==> config.mk <==
export PLATFORM = asap7
export DESIGN_NAME = revo_qualifier_encoder_flywheel_flat
export DESIGN_NICKNAME = d
export VERILOG_FILES = /design/src/rtl/revo_qualifier_encoder_flywheel_if.sv /design/src/rtl/revo_qualifier_encoder_flywheel.sv /design/src/flat_wrapper.sv
export SDC_FILE = /design/constraint.sdc
export NUM_CORES = 1
export LEC_CHECK = 0
export ABC_AREA = 0
export BUFFER_PORTS_ARGS = -buffer_cell BUFx4_ASAP7_75t_R
export CORE_ASPECT_RATIO = 0.9
export CORE_MARGIN = 1
export CORE_UTILIZATION = 50
export CORNER = BC
export CTS_CLUSTER_SIZE = 16
export DETAILED_ROUTE_END_ITERATION = 12
export MAX_ROUTING_LAYER = M5
export PLACE_DENSITY_LB_ADDON = 0.08
export SKIP_CTS_REPAIR_TIMING = 1
export SLEW_MARGIN = 0
export SYNTH_ARGS = -nofsm -noshare
export SYNTH_HDL_FRONTEND = slang
export SYNTH_SLANG_ARGS = --single-unit
==> constraint.sdc <==
# times in ps, capacitances in fF
create_clock -name clock -period 519 [get_ports clock]
set_clock_uncertainty 20 [all_clocks]
set_input_delay 77.85 -clock clock [delete_from_list [all_inputs] [get_ports clock]]
set_output_delay 77.85 -clock clock [all_outputs]
set_load 2 [all_outputs]
==> src/rtl/revo_qualifier_encoder_flywheel_if.sv <==
// Revo qualifier bus: raw marker and fake enable in, strobes/word/status out.
// master = stimulus side, slave = qualifier side.
interface revo_qualifier_encoder_flywheel_if #(
  parameter int WIDTH = 8
);
  logic             rawtrg;
  logic             fake_enable;
  logic             revo;
  logic             revo_fake;
  logic [WIDTH-1:0] word;
  logic [1:0]       state;
  logic [15:0]      spurious_count;
  logic [15:0]      missing_count;

  modport master (
    output rawtrg, fake_enable,
    input  revo, revo_fake, word, state,
    input  spurious_count, missing_count
  );

  modport slave (
    input  rawtrg, fake_enable,
    output revo, revo_fake, word, state,
    output spurious_count, missing_count
  );
endinterface

==> src/rtl/revo_qualifier_encoder_flywheel.sv <==
// Qualifies the raw revo marker (width, quiet gap, period window) and
// emits one real or flywheel revo per turn as a serdes word.
// Ports: clock, reset (async high), bus (slave): rawtrg, fake_enable in;
// revo, revo_fake, word, state, spurious_count, missing_count out.
module revo_qualifier_encoder_flywheel #(
  parameter int              WIDTH        = 8,
  parameter logic [WIDTH-1:0] IDLE_WORD   = 8'hF0,
  parameter logic [WIDTH-1:0] REVO_WORD   = 8'hF2,
  parameter logic [WIDTH-1:0] FAKE_WORD   = 8'hF4,
  parameter int              MIN_DURATION = 1,
  parameter int              MAX_DURATION = 8,
  parameter int              GUARD        = 8,
  parameter int              REVO_PERIOD  = 1280,
  parameter int              TOLERANCE    = 2,
  parameter int              MISS_LIMIT   = 3
) (
  input logic clock,
  input logic reset,
  revo_qualifier_encoder_flywheel_if.slave bus
);

  localparam int CMAXI = REVO_PERIOD - 1 + TOLERANCE;
  localparam int CW = $clog2(CMAXI + 1);
  localparam int RW = $clog2(MAX_DURATION + 2);
  localparam int GW = $clog2(GUARD + 1);
  localparam int MW = $clog2(MISS_LIMIT + 1);

  localparam logic [CW-1:0] WIN_HI  = CW'(CMAXI);
  localparam logic [CW-1:0] WIN_LO  =
    CW'(REVO_PERIOD - 1 - TOLERANCE);
  localparam logic [CW-1:0] PER_END = CW'(REVO_PERIOD - 1);
  localparam logic [CW-1:0] TOL_C   = CW'(TOLERANCE);
  localparam logic [RW-1:0] RUN_MAX = RW'(MAX_DURATION + 1);
  localparam logic [GW-1:0] GAP_MAX = GW'(GUARD);

  typedef enum logic [1:0] {
    SEARCH    = 2'd0,
    LOCKED    = 2'd1,
    FREEWHEEL = 2'd2
  } state_t;

  logic s1_q, s2_q, s3_q;
  logic [RW-1:0] run_q, run_d;
  logic [GW-1:0] gap_q, gap_d;
  logic gok_q, gok_d;
  logic qual_q, qual;
  logic rise, fall;

  state_t state_q, state_d;
  logic [CW-1:0] cnt_q, cnt_d;
  logic [MW-1:0] miss_q, miss_d;
  logic real_ev, fake_ev, spur_inc, miss_inc;

  logic revo_q, revo_d;
  logic fake_q, fake_d;
  logic [WIDTH-1:0] word_q, word_d;
  logic [15:0] spur_q, spur_d;
  logic [15:0] mcnt_q, mcnt_d;

  assign rise = s2_q & ~s3_q;
  assign fall = ~s2_q & s3_q;

  always_comb begin
    run_d = run_q;
    gap_d = gap_q;
    gok_d = gok_q;
    if (rise) begin
      run_d = RW'(1);
      gap_d = '0;
      gok_d = (gap_q == GAP_MAX);
    end else begin
      if (s2_q && run_q != RUN_MAX)
        run_d = run_q + RW'(1);
      if (!s2_q && gap_q != GAP_MAX)
        gap_d = gap_q + GW'(1);
    end
  end

  assign qual = fall & gok_q &
                (run_q >= RW'(MIN_DURATION)) &
                (run_q <= RW'(MAX_DURATION));

  always_comb begin
    state_d  = state_q;
    cnt_d    = (cnt_q == WIN_HI) ? cnt_q
                                 : cnt_q + CW'(1);
    miss_d   = miss_q;
    real_ev  = 1'b0;
    fake_ev  = 1'b0;
    spur_inc = 1'b0;
    miss_inc = 1'b0;
    unique case (state_q)
      SEARCH: begin
        if (qual_q) begin
          real_ev = 1'b1;
          cnt_d   = '0;
          miss_d  = '0;
          state_d = LOCKED;
        end
      end
      LOCKED: begin
        if (qual_q && cnt_q >= WIN_LO &&
            cnt_q <= WIN_HI) begin
          real_ev = 1'b1;
          cnt_d   = '0;
          miss_d  = '0;
        end else begin
          spur_inc = qual_q;
          if (cnt_q == WIN_HI) begin
            fake_ev  = 1'b1;
            miss_inc = 1'b1;
            // late fake re-centres on nominal phase
            cnt_d    = TOL_C;
            miss_d   = miss_q + MW'(1);
            if (miss_d == MW'(MISS_LIMIT)) begin
              state_d = FREEWHEEL;
              // keep the fake cadence at one period
              cnt_d   = '0;
            end
          end
        end
      end
      FREEWHEEL: begin
        if (qual_q) begin
          real_ev = 1'b1;
          cnt_d   = '0;
          miss_d  = '0;
          state_d = LOCKED;
        end else if (cnt_q == PER_END) begin
          fake_ev = 1'b1;
          cnt_d   = '0;
        end
      end
      default: state_d = SEARCH;
    endcase
  end

  always_comb begin
    fake_d = fake_ev & bus.fake_enable;
    revo_d = real_ev | fake_d;
    word_d = IDLE_WORD;
    if (fake_d)
      word_d = FAKE_WORD;
    else if (revo_d)
      word_d = REVO_WORD;
    spur_d = spur_q;
    if (spur_inc && spur_q != 16'hFFFF)
      spur_d = spur_q + 16'd1;
    mcnt_d = mcnt_q;
    if (miss_inc && mcnt_q != 16'hFFFF)
      mcnt_d = mcnt_q + 16'd1;
  end

  always_ff @(posedge clock or posedge reset) begin
    if (reset) begin
      s1_q    <= 1'b0;
      s2_q    <= 1'b0;
      s3_q    <= 1'b0;
      run_q   <= '0;
      gap_q   <= '0;
      gok_q   <= 1'b0;
      qual_q  <= 1'b0;
      state_q <= SEARCH;
      cnt_q   <= '0;
      miss_q  <= '0;
      revo_q  <= 1'b0;
      fake_q  <= 1'b0;
      word_q  <= IDLE_WORD;
      spur_q  <= '0;
      mcnt_q  <= '0;
    end else begin
      s1_q    <= bus.rawtrg;
      s2_q    <= s1_q;
      s3_q    <= s2_q;
      run_q   <= run_d;
      gap_q   <= gap_d;
      gok_q   <= gok_d;
      qual_q  <= qual;
      state_q <= state_d;
      cnt_q   <= cnt_d;
      miss_q  <= miss_d;
      revo_q  <= revo_d;
      fake_q  <= fake_d;
      word_q  <= word_d;
      spur_q  <= spur_d;
      mcnt_q  <= mcnt_d;
    end
  end

  assign bus.revo           = revo_q;
  assign bus.revo_fake      = fake_q;
  assign bus.word           = word_q;
  assign bus.state          = state_q;
  assign bus.spurious_count = spur_q;
  assign bus.missing_count  = mcnt_q;

endmodule
==> src/flat_wrapper.sv <==
// flat-port wrapper written by rule: the top's interface ports become plain ports
module revo_qualifier_encoder_flywheel_flat 
#(
  parameter int              WIDTH        = 8,
  parameter logic [WIDTH-1:0] IDLE_WORD   = 8'hF0,
  parameter logic [WIDTH-1:0] REVO_WORD   = 8'hF2,
  parameter logic [WIDTH-1:0] FAKE_WORD   = 8'hF4,
  parameter int              MIN_DURATION = 1,
  parameter int              MAX_DURATION = 8,
  parameter int              GUARD        = 8,
  parameter int              REVO_PERIOD  = 1280,
  parameter int              TOLERANCE    = 2,
  parameter int              MISS_LIMIT   = 3
)
  (clock, reset, bus_rawtrg, bus_fake_enable, bus_revo, bus_revo_fake, bus_word, bus_state, bus_spurious_count, bus_missing_count);
  revo_qualifier_encoder_flywheel_if #(.WIDTH(WIDTH)) bus_i ();
  input logic clock;
  input logic reset;
  input wire logic [$bits(bus_i.rawtrg)-1:0] bus_rawtrg;
  input wire logic [$bits(bus_i.fake_enable)-1:0] bus_fake_enable;
  output wire logic [$bits(bus_i.revo)-1:0] bus_revo;
  output wire logic [$bits(bus_i.revo_fake)-1:0] bus_revo_fake;
  output wire logic [$bits(bus_i.word)-1:0] bus_word;
  output wire logic [$bits(bus_i.state)-1:0] bus_state;
  output wire logic [$bits(bus_i.spurious_count)-1:0] bus_spurious_count;
  output wire logic [$bits(bus_i.missing_count)-1:0] bus_missing_count;
  assign bus_i.rawtrg = bus_rawtrg;
  assign bus_i.fake_enable = bus_fake_enable;
  assign bus_revo = bus_i.revo;
  assign bus_revo_fake = bus_i.revo_fake;
  assign bus_word = bus_i.word;
  assign bus_state = bus_i.state;
  assign bus_spurious_count = bus_i.spurious_count;
  assign bus_missing_count = bus_i.missing_count;
  revo_qualifier_encoder_flywheel #(.WIDTH(WIDTH), .IDLE_WORD(IDLE_WORD), .REVO_WORD(REVO_WORD), .FAKE_WORD(FAKE_WORD), .MIN_DURATION(MIN_DURATION), .MAX_DURATION(MAX_DURATION), .GUARD(GUARD), .REVO_PERIOD(REVO_PERIOD), .TOLERANCE(TOLERANCE), .MISS_LIMIT(MISS_LIMIT)) u_core (.clock(clock), .reset(reset), .bus(bus_i));
endmodule
# After elaboration in Yosys (flattened, before gate mapping)
# Index checks and enable logic that the tools add are counted.
# word_totals
reg_bits	70
inputBits	4
out_inout_bits	44
# op_classes
add_sub_neg	6
n_lt_le_gt_ge	4
n_eq_ne	15
muxes	34
bitwise_logic	9
reduce_logical	14
# ops
operator	n
$mux W11	6
$pmux W11 S3	1
$add A16 B1 Y16 const B	2
$ne A16 B16 Y1 const B	2
$eq A11 B11 Y1 const B	2
$mux W2	9
$mux W4	4
$add A11 B1 Y11 const B	1
$ge A11 B11 Y1 const B	1
$le A11 B11 Y1 const B	1
$mux W1	9
$add A4 B1 Y4 const B	2
$mux W8	1
$ne A4 B4 Y1 const B	2
$pmux W2 S2	2
$and A1 B1 Y1	6
$logic_and A1 B1 Y1	6
$ne A2 B1 Y1 const B	3
$reduce_bool A2 Y1	3
$eq A2 B2 Y1 const B	2
$eq A4 B4 Y1 const B	1
$ge A4 B1 Y1 const B	1
$le A4 B4 Y1 const B	1
$pmux W1 S2	2
11 further kinds	12

# Logic depth before layout (Yosys ltp)
# Gate-level depths: netlist of the first run.
# logic_depth
ltp_word	9
ltp_mapped	8

# Worst setup path after synthesis of the first run
# OpenSTA, ideal clock, no wires.
# synth_path
path_type	reg-to-reg
start	register u_core.cnt_q[5]
end	register u_core.mcnt_q[7], in the netlist u_core.bus.missing_count[7]
setup_ps	14.7
arrival_ps	206.7
required_time_ps	484.3
setup_slack_ps	277.6
path_stages_with_launch	7
synth_period_minus_slack_ps	241.4
cell_sequence	DFFASRHQNx1 OR4x1 OR4x1 AOI221x1 BUFx3 OR5x1 XNOR2x2
# synth_between
elab_chain_len	6
# synth_rtl
item	line	source
start: declaration	revo_qualifier_encoder_flywheel.sv:50	logic [CW-1:0] cnt_q, cnt_d;
start signal: assignment	revo_qualifier_encoder_flywheel.sv:180	cnt_q <= cnt_d;
$ge A11 B11 Y1	revo_qualifier_encoder_flywheel.sv:102	if (qual_q && cnt_q >= WIN_LO &&
$logic_and A1 B1 Y1 (2 in series)	revo_qualifier_encoder_flywheel.sv:102	
$mux W1 *	revo_qualifier_encoder_flywheel.sv:102	
$mux W1 *	revo_qualifier_encoder_flywheel.sv:92	unique case (state_q)
$logic_and A1 B1 Y1 *	revo_qualifier_encoder_flywheel.sv:150	if (miss_inc && mcnt_q != 16'hFFFF)
end signal: assignment	revo_qualifier_encoder_flywheel.sv:186	mcnt_q <= mcnt_d;
end: declaration	revo_qualifier_encoder_flywheel.sv:58	logic [15:0] mcnt_q, mcnt_d;
# Mark *: on every way between the ends. The rest lies on a longest branch, timed or not.
# A chain may end at the register's enable or synchronous reset.

# Worst setup path after layout of the first run
# layout_path
start	register u_core.cnt_q[1]
end	register u_core.mcnt_q[7], in the netlist u_core.bus.missing_count[7]
# Same word-level chain as after synthesis.

==> run summary, run 1 <==
Die Ht -> 11.63 um
RSZ-0062 raised after global routing -> false
root buf cell -> BUFx4
Slew @ Worst Pin -> 216.4 ps
reg-to-reg endpoint -> u_core.bus.missing_count[7]
Final Hold Violating Endpoints -> 0
hold depth -> 1
synth unique cells -> 37
vias per inst -> 6.702
Synth top area share -> 46.39%
sequential element share of the synthesized area -> 46.39%
asr flop ratio synth -> 100.0%
Worst R2R Setup Slack -> 201 ps
max-cap violations -> 0
critical path launch point type -> register
# diodes -> 0
cts bufs inserted -> 9
clock slew at reported path FFs -> 16 ps
VDD IR max -> 3.058 mV
CP Data Arrival Time -> 330 ps
starting density of the core -> 51.21%
final setup violation count -> 0
crit path max fanout -> 24
Final Max Tran Viols -> 0
Hold Crit Start -> u_core.s1_q
vias in the first global route -> 3363
htree depth -> 3
row count -> 35
Residual DRC -> 0
Worst Reg2Reg Path Length in Cells -> 5
most frequent cell after synthesis -> DFFASRHQNx1
f_max -> 3.145 GHz
setup TNS -> 0 ps
FF-to-FF Start -> u_core.cnt_q[1]
routability cong. -> 0.5758
die width -> 12.70 um
Buffers on Ports -> 41
Syn Inst Count -> 359
Clock Path Buffers -> 2
period utilization -> 61.26%
Min Hold Slack -> 9.541 ps
fin crit period -> 317.9 ps
register bit total from synthesis -> 63
Ports -> 48
routed wl M3 -> 441 um
CTS tree -> built
Primary FF master, synth -> DFFASRHQNx1
Skew-Pair Late Insertion Delay -> 46 ps
PD cells -> 8165 nW/um2
Routed M2 length -> 371 um
Core Area -> 100.5 um2
DP HPWL -> 640.7 um
wire per inst -> 1.702 um
warning count from the yosys run -> 1
Layout area overhead -> 17.96%
Worst Setup End Kind -> register
Hold Path End -> u_core.s2_q
largest net degree at the start of global routing -> 64
via count -> 3552
Rel. slew slack -> 32.37%
final wirelength -> 902 um
Die Area -> 147.6 um2
First-pass DRT Iterations -> 4
post-synth top area cell -> DFFASRHQNx1
drt initial violations -> 51
clock net sink count -> 63
global route overflow -> 0
share of layout cells above drive strength 1 -> 25.87%
CP Class -> register to register
Hold Path Class -> register to register
WP data required -> 532 ps
Synth area leaders -> DFFASRHQNx1 (46%), XNOR2x2 (5.9%), INVx1 (4.8%), OR3x1 (4.6%), OR4x1 (4.2%)
leakage -> 29.82 nW
global-route wire length before repair -> 1525 um
synthesized area -> 51.48 um2
Final ANT Viol Nets -> 0
All-Layer GR Usage -> 10.04%
Avg Cell Area, Syn -> 0.1434 um2
Final #Nets -> 459
most frequent cells after synthesis -> DFFASRHQNx1 (63), INVx1 (57), OR3x1 (27)
M4 wire len -> 61 um
outcome -> completed
-- power breakdown --
| part | total, mW | switching [mW] | internal [mW] |
|---|---|---|---|
| Clock | 0.161 | 0.0690 | 0.0919 |
| Combinational | 0.148 | 0.0732 | 0.0749 |
| Sequential | 0.187 | 0.0359 | 0.151 |
| Total | 0.496 | 0.178 | 0.318 |
-- registers in the layout, indices dropped and copies added, names as in the netlist --
register,flops
u_core.gok_q,1
u_core.run_q,4
u_core.bus.state,2
u_core.gap_q,4
u_core.bus.missing_count,16
u_core.bus.spurious_count,16
u_core.bus.word,2
u_core.cnt_q,11
u_core.s2_q,1
u_core.s1_q,1
u_core.miss_q,2
u_core.qual_q,1
u_core.bus.revo,1
u_core.s3_q,1
-- stage by stage --
| step | power, mW | instances | cell area [um2] | util (%) | worst slack [ps] |
|---|---|---|---|---|---|
| finish | 0.4958 | 530 | 60.73 | 60.41 | 201.1 |
| global route | 0.5137 | 530 | 60.73 | 60.41 | 192.2 |
| floorplan | 0.3169 | 426 | 54.41 | - | 277.6 |
| CTS | 0.4984 | 530 | 60.73 | 60.41 | 201.9 |
| global placement | 0.3367 | 514 | 58.68 | 58.38 | 208.8 |
| detailed placement | 0.3377 | 514 | 58.68 | 58.38 | 205.4 |
-- cell families (layout without fill, tap and decap cells) --
group / after synthesis / count (layout) / share of synthesized area (%)
xor gates and xnor gates: 26 / 26 / 8.241
other: 2 / 69 / 0.1699
and+or+nand+nor: 144 / 144 / 27.24
AOI/OAI and AO/OA: 44 / 44 / 9.289
DFF: 63 / 63 / 46.39
buffers and inverters: 80 / 114 / 8.666
-- routing by layer --
layer	track usage, %	share of wire (%)
M6	-	0
M4	2.190	6.8
M7	-	0
M5	2.492	3.1
M2	17.60	41
M3	15.44	49
-- layout by cell type, fill, tap and decap left out, types with 5 or more instances in the layout --
cell and n:
XNOR2x2 19, OAI21x1 10, DFFASRHQNx1 63, OA21x2 11, AND3x1 14, NAND2x1 17
TIEHIx1 67, BUFx4 50, NOR2x1 9, OR5x1 13, OR2x2 7, OR4x1 21
INVx1 56, AND4x1 12, AO21x1 11, XNOR2x1 5, OR3x1 27, AND2x2 12
-- final cells by class --
class,count,area [um2]
Sequential cell,63,23.88
Tie cell,69,3.018
Tap cell,70,2.041
Clock buffer,13,1.793
Timing Repair Buffer,41,4.184
Clock inverter,3,0.2479
Inverter,57,2.508
Fill cell,539,39.80
Multi-Input combinational cell,214,23.05
-- worst max-delay path, cell delays in order (launching register included) --
cell         delay [ps]
DFFASRHQNx1          59
AND4x2               23
NAND3x2              18
AOI221x1            100
OR5x1                59
XNOR2x2              22
-- how the worst max path moves through the flow --
stage,startpoint,end,cells after the start
final,u_core.cnt_q[1],u_core.bus.missing_count[7],5
after global routing,u_core.cnt_q[1],u_core.bus.missing_count[5],5
after CTS,u_core.cnt_q[1],u_core.bus.missing_count[7],5
after detailed placement,u_core.cnt_q[1],u_core.bus.missing_count[7],5
after global placement,u_core.cnt_q[1],u_core.bus.missing_count[7],5
after floorplan,u_core.cnt_q[5],u_core.bus.missing_count[7],6
Power figures use the tool's default switching activity.
==> inputs of run 2 (changes only) <==
==> constraint.sdc (replaced) <==
# times in ps, capacitances in fF
create_clock -name clock -period 310 [get_ports clock]
set_clock_uncertainty 20 [all_clocks]
set_input_delay 46.5 -clock clock [delete_from_list [all_inputs] [get_ports clock]]
set_output_delay 46.5 -clock clock [all_outputs]
set_load 2 [all_outputs]
==> run 2 against run 1 <==
- first-iteration DRC count increased by 16%
- maximum frequency up 18%
- sequential share of layout area shrank 0.40 points
- clock-buffer cell count up 2
- die area unchanged
- sequential cell count is the same
- design area is 1.0% higher
- critical path depth is the same
- via count about the same
- utilization up 0.62 points
- worst setup slack worse by 160 ps
==> run summary, run 2 (synthesized netlist as in run 1, its figures left out) <==
Ports -> 48 (unchanged)
CTS tree -> built (unchanged)
Worst Setup End Kind -> register (unchanged)
fin crit period -> 270.5 ps (was 317.9 ps)
Buffers on Ports -> 41 (unchanged)
global-route wire length before repair -> 1552 um (was 1525 um)
WP data required -> 321 ps (was 532 ps)
Hold Path Class -> input port to register (was register to register)
final wirelength -> 913 um (was 902 um)
die width -> 12.70 um (unchanged)
f_max -> 3.697 GHz (was 3.145 GHz)
vias in the first global route -> 3372 (was 3363)
Overall Power -> 0.8336 mW (was 0.4958 mW)
crit path max fanout -> 18 (was 24)
Slowest cell on crit path -> AO221x1 (was AOI221x1)
worst path cell trace -> AND4x2 -> NAND3x2 -> AO221x1 -> AND5x1 -> XNOR2x2 (was AND4x2 -> NAND3x2 -> AOI221x1 -> OR5x1 -> XNOR2x2)
vias per inst -> 6.609 (was 6.702)
final setup violation count -> 0 (unchanged)
Final Hold Violating Endpoints -> 0 (unchanged)
Final ANT Viol Nets -> 0 (unchanged)
# diodes -> 0 (unchanged)
M4 Usage GRT -> 1.762% (was 2.190%)
cts bufs inserted -> 9 (unchanged)
Die Ht -> 11.63 um (unchanged)
leakage -> 30.38 nW (was 29.82 nW)
CP Data Arrival Time -> 282 ps (was 330 ps)
Core Area -> 100.5 um2 (unchanged)
max-cap violations -> 0 (unchanged)
Final Max Tran Viols -> 0 (unchanged)
Slew @ Worst Pin -> 95.06 ps (was 216.4 ps)
Skew-Pair Late Insertion Delay -> 45 ps (was 46 ps)
global route overflow -> 0 (unchanged)
register area -> 23.88 um2 (unchanged)
All-Layer GR Usage -> 10.24% (was 10.04%)
delay-heaviest family, CP -> simple AND/OR/NAND/NOR gates (was compound AO/OA/AOI/OAI gates)
row count -> 35 (unchanged)
most frequent cells in the layout -> TIEHIx1 (67), DFFASRHQNx1 (63), INVx1 (56), BUFx4 (50), OR3x1 (27) (unchanged)
setup TNS -> 0 ps (unchanged)
DP HPWL -> 664.5 um (was 640.7 um)
CP Class -> register to register (unchanged)
htree depth -> 3 (unchanged)
critical path launch point type -> register (unchanged)
VDD IR max -> 3.921 mV (was 3.058 mV)
PD cells -> 13590 nW/um2 (was 8165 nW/um2)
CP max stage delay -> 64 ps (was 100 ps)
clock net sink count -> 63 (unchanged)
grt M2 use -> 18.16% (was 17.60%)
largest net degree at the start of global routing -> 56 (was 64)
Clock Path Buffers -> 2 (unchanged)
First-pass DRT Iterations -> 3 (was 4)
CP bufs+invs -> 0 (unchanged)
period utilization -> 87.26% (was 61.26%)
Final #Nets -> 466 (was 459)
area of the multi-input gates -> 23.05 um2 (unchanged)
root buf cell -> BUFx4 (unchanged)
Rel. slew slack -> 70.30% (was 32.37%)
starting density of the core -> 51.21% (unchanged)
Die Area -> 147.6 um2 (unchanged)
# fillers -> 553 (was 539)
RSZ-0062 raised after global routing -> false (unchanged)
via count -> 3549 (was 3552)
most common library cell in the layout ignoring fill and taps -> TIEHIx1 (unchanged)
Layout area overhead -> 19.17% (was 17.96%)
outcome -> completed (unchanged)
GR Util M3 -> 15.88% (was 15.44%)
gr busiest metal -> M2 (unchanged)
wire per inst -> 1.700 um (was 1.702 um)
routability cong. -> 0.5755 (was 0.5758)
drt initial violations -> 59 (was 51)
share of layout cells above drive strength 1 -> 26.98% (was 25.87%)
clock slew at reported path FFs -> 15 ps (was 16 ps)
Residual DRC -> 0 (unchanged)
-- run 2: changes by cell type in the layout (fill, tap and decap cells not counted) --
cell | before | now
BUFx12 | 3 | 2
BUFx2 | 0 | 5
BUFx6f | 0 | 1
BUFx3 | 0 | 2
BUFx8 | 1 | 3
INVx4 | 2 | 0
-- run 2: cell type report --
cell class                 instances  area share [%]
clock buffer                      15           3.232
tie                               69           4.919
sequential                        63           38.93
clock inverter                     1          0.1188
timing repair buffer              48           7.818
multi-input combinational        214           37.57
tap                               70           3.327
inverter                          57           4.087
-- run 2: metrics by stage --
step | cells | worst slack, ps | cell area (um2) | hold slack, ps | utilization, %
floorplan | 426 | 68.62 | 54.41 | 10.83 | -
global placement | 517 | 50.36 | 59.01 | 11.21 | 58.69
detailed placement | 517 | 46.93 | 59.01 | 12.27 | 58.69
CTS | 533 | 43.26 | 61.06 | -16.00 | 60.74
global route | 537 | 34.49 | 61.35 | 6.095 | 61.03
finish | 537 | 39.48 | 61.35 | 8.558 | 61.03
-- run 2: worst reg2reg max path: stages (launching register included) --
cell         delay, ps
DFFASRHQNx1         60
AND4x2              24
NAND3x2             18
AO221x1             64
AND5x1              47
XNOR2x2             24
-- run 2: routing by layer --
| layer | vias to the layer above | routed length, um |
|---|---|---|
| M7 | - | 0 |
| M6 | 0 | 0 |
| M5 | 0 | 30 |
| M4 | 36 | 68 |
| M3 | 196 | 458 |
| M2 | 1967 | 355 |
| M1 | 1350 | - |
-- run 2: final timing paths --
kind	start	endpoint	slack, ps	cells past startpoint
max	u_core.cnt_q[1]	u_core.bus.missing_count[13]	39	5
min	bus_rawtrg	u_core.s1_q	9	3
max reg2reg	u_core.cnt_q[1]	u_core.bus.missing_count[13]	39	5
min reg2reg	u_core.s1_q	u_core.s2_q	12	1
max in group asynchronous	reset	u_core.bus.spurious_count[6]	198	5
min in group asynchronous	reset	u_core.gap_q[0]	12	4
-- run 2: power by group --
group / switching [mW] / leakage (nW) / internal [mW]
clock network: 0.107 / 1.69 / 0.161
logic: 0.125 / 22.1 / 0.127
registers: 0.0606 / 6.57 / 0.253
total: 0.293 / 30.4 / 0.541
==> inputs of run 3 (changes only) <==
--- a/config.mk
+++ b/config.mk
@@ -9,7 +9,7 @@
 export BUFFER_PORTS_ARGS = -buffer_cell BUFx4_ASAP7_75t_R
 export CORE_ASPECT_RATIO = 0.9
 export CORE_MARGIN = 1
-export CORE_UTILIZATION = 50
+export CORE_UTILIZATION = 45
 export CORNER = BC
 export CTS_CLUSTER_SIZE = 16
 export DETAILED_ROUTE_END_ITERATION = 12
==> run 3 against run 2 <==
- register-to-register slack improved by 5 ps
- non-clock buffer count did not move
- wire length rose by 0.66%
- clock power barely moved
- via count fell by 0.34%
- sequential share of layout area barely moved
- maximum frequency rose by 1.7%
- critical endpoint unchanged
- largest cell class unchanged
- largest power group unchanged
==> run summary, run 3 (synthesized netlist as in run 1, its figures left out) <==
fin crit period -> 265.9 ps (was 270.5 ps)
M4 wire len -> 74 um (was 68 um)
Final ANT Viol Nets -> 0 (unchanged)
max-cap violations -> 0 (unchanged)
CTS tree -> built (unchanged)
final setup violation count -> 0 (unchanged)
Rel. slew slack -> 57.86% (was 70.30%)
most frequent cells in the layout -> TIEHIx1 (67), DFFASRHQNx1 (63), INVx1 (56), BUFx4 (50), OR3x1 (27) (unchanged)
# fillers -> 613 (was 553)
PD cells -> 13520 nW/um2 (was 13590 nW/um2)
starting density of the core -> 45.88% (was 51.21%)
Hold Path Class -> input port to register (unchanged)
vias in the first global route -> 3201 (was 3372)
# diodes -> 0 (unchanged)
global route overflow -> 0 (unchanged)
Layout area overhead -> 19.20% (was 19.17%)
global-route wire length before repair -> 1518 um (was 1552 um)
All-Layer GR Usage -> 9.423% (was 10.24%)
row count -> 37 (was 35)
most common library cell in the layout ignoring fill and taps -> TIEHIx1 (unchanged)
reg-to-reg endpoint -> u_core.bus.missing_count[13] (unchanged)
share of layout cells above drive strength 1 -> 26.98% (unchanged)
Routed M2 length -> 399 um (was 355 um)
routability cong. -> 0.5659 (was 0.5755)
CP Launch Point -> u_core.cnt_q[1] (unchanged)
vias per inst -> 6.538 (was 6.609)
Worst R2R Setup Slack -> 44 ps (was 39 ps)
RSZ-0062 raised after global routing -> false (unchanged)
Overall Power -> 0.8299 mW (was 0.8336 mW)
Ports -> 48 (unchanged)
Clock Path Buffers -> 2 (unchanged)
Worst Reg2Reg Path Length in Cells -> 5 (unchanged)
CP endpoint -> u_core.bus.missing_count[13] (unchanged)
Slew @ Worst Pin -> 134.8 ps (was 95.06 ps)
Residual DRC -> 0 (unchanged)
Worst Setup End Kind -> register (unchanged)
clock slew at reported path FFs -> 15 ps (about the same)
leakage -> 30.28 nW (was 30.38 nW)
Final Max Tran Viols -> 0 (unchanged)
die width -> 13.27 um (was 12.70 um)
critical path launch point type -> register (unchanged)
First-pass DRT Iterations -> 4 (was 3)
DP HPWL -> 652.5 um (was 664.5 um)
outcome -> completed (unchanged)
WP data required -> 323 ps (was 321 ps)
htree depth -> 3 (unchanged)
Die Ht -> 12.15 um (was 11.63 um)
crit path max fanout -> 18 (unchanged)
wire per inst -> 1.699 um (was 1.700 um)
Buffers on Ports -> 41 (unchanged)
final wirelength -> 919 um (was 913 um)
period utilization -> 85.79% (was 87.26%)
setup ws final -> 44.06 ps (was 39.48 ps)
drt initial violations -> 95 (was 59)
cts bufs inserted -> 9 (unchanged)
DP Worst Slack -> 48.51 ps (was 46.93 ps)
clock net sink count -> 63 (unchanged)
largest net degree at the start of global routing -> 57 (was 56)
CP Class -> register to register (unchanged)
root buf cell -> BUFx4 (unchanged)
routed wl M3 -> 412 um (was 458 um)
area of the multi-input gates -> 23.05 um2 (unchanged)
setup TNS -> 0 ps (unchanged)
Final Hold Violating Endpoints -> 0 (unchanged)
FF-to-FF Start -> u_core.cnt_q[1] (unchanged)
via count -> 3537 (was 3549)
Die Area -> 161.2 um2 (was 147.6 um2)
CP Data Arrival Time -> 278 ps (was 282 ps)
Final #Nets -> 466 (unchanged)
VDD IR max -> 4.608 mV (was 3.921 mV)
register area -> 23.88 um2 (unchanged)
f_max -> 3.760 GHz (was 3.697 GHz)
Skew-Pair Late Insertion Delay -> 46 ps (was 45 ps)
Core Area -> 112.2 um2 (was 100.5 um2)
## run 3: how the worst min path moves through the flow
stage / cells past startpoint / to / slack, ps / from
after global routing: 3 / u_core.s1_q / 4 / bus_rawtrg
after detailed placement: 1 / u_core.s2_q / 12 / u_core.s1_q
after global placement: 1 / u_core.s2_q / 11 / u_core.s1_q
after floorplan: 1 / u_core.s2_q / 11 / u_core.s1_q
after CTS: 1 / u_core.s1_q / -19 / bus_rawtrg
final: 3 / u_core.s1_q / 7 / bus_rawtrg
## run 3: cell type report
cell class	instances	share of cell area [%]
sequential	63	38.92
multi-input combinational	214	37.56
timing repair buffer	48	7.722
tie	69	4.918
inverter	57	4.086
tap	74	3.516
clock buffer	15	3.160
clock inverter	1	0.1188
## run 3: worst max-delay path, stage by stage (launching register included)
cell and delay, ps:
DFFASRHQNx1 59, AND4x2 23, NAND3x2 18, AO221x1 63
AND5x1 44, XNOR2x2 24
## run 3: power by group
group / total (mW) / internal, mW / switching [mW]
clock: 0.267 / 0.158 / 0.109
sequential: 0.312 / 0.253 / 0.0590
combinational: 0.251 / 0.127 / 0.124
total: 0.830 / 0.537 / 0.292
## run 3: layer usage
metal  global-route usage [%]  up-vias  part of all wire [%]
M1                          -     1350                     -
M2                      17.84     1974                    43
M3                      12.60      178                    45
M4                      2.499       35                   8.1
M5                      2.983        0                   3.5
M6                          -        0                     0
M7                          -        -                     0
## run 3: metrics by stage
| step | util (%) | hold slack, ps | area, um2 | cells |
|---|---|---|---|---|
| after CTS | 54.43 | -18.82 | 61.08 | 537 |
| after global placement | 52.64 | 10.98 | 59.06 | 521 |
| after global routing | 54.69 | 4.045 | 61.37 | 541 |
| after floorplan | - | 10.83 | 54.41 | 426 |
| after detailed placement | 52.64 | 11.52 | 59.06 | 521 |
| final | 54.69 | 7.119 | 61.37 | 541 |
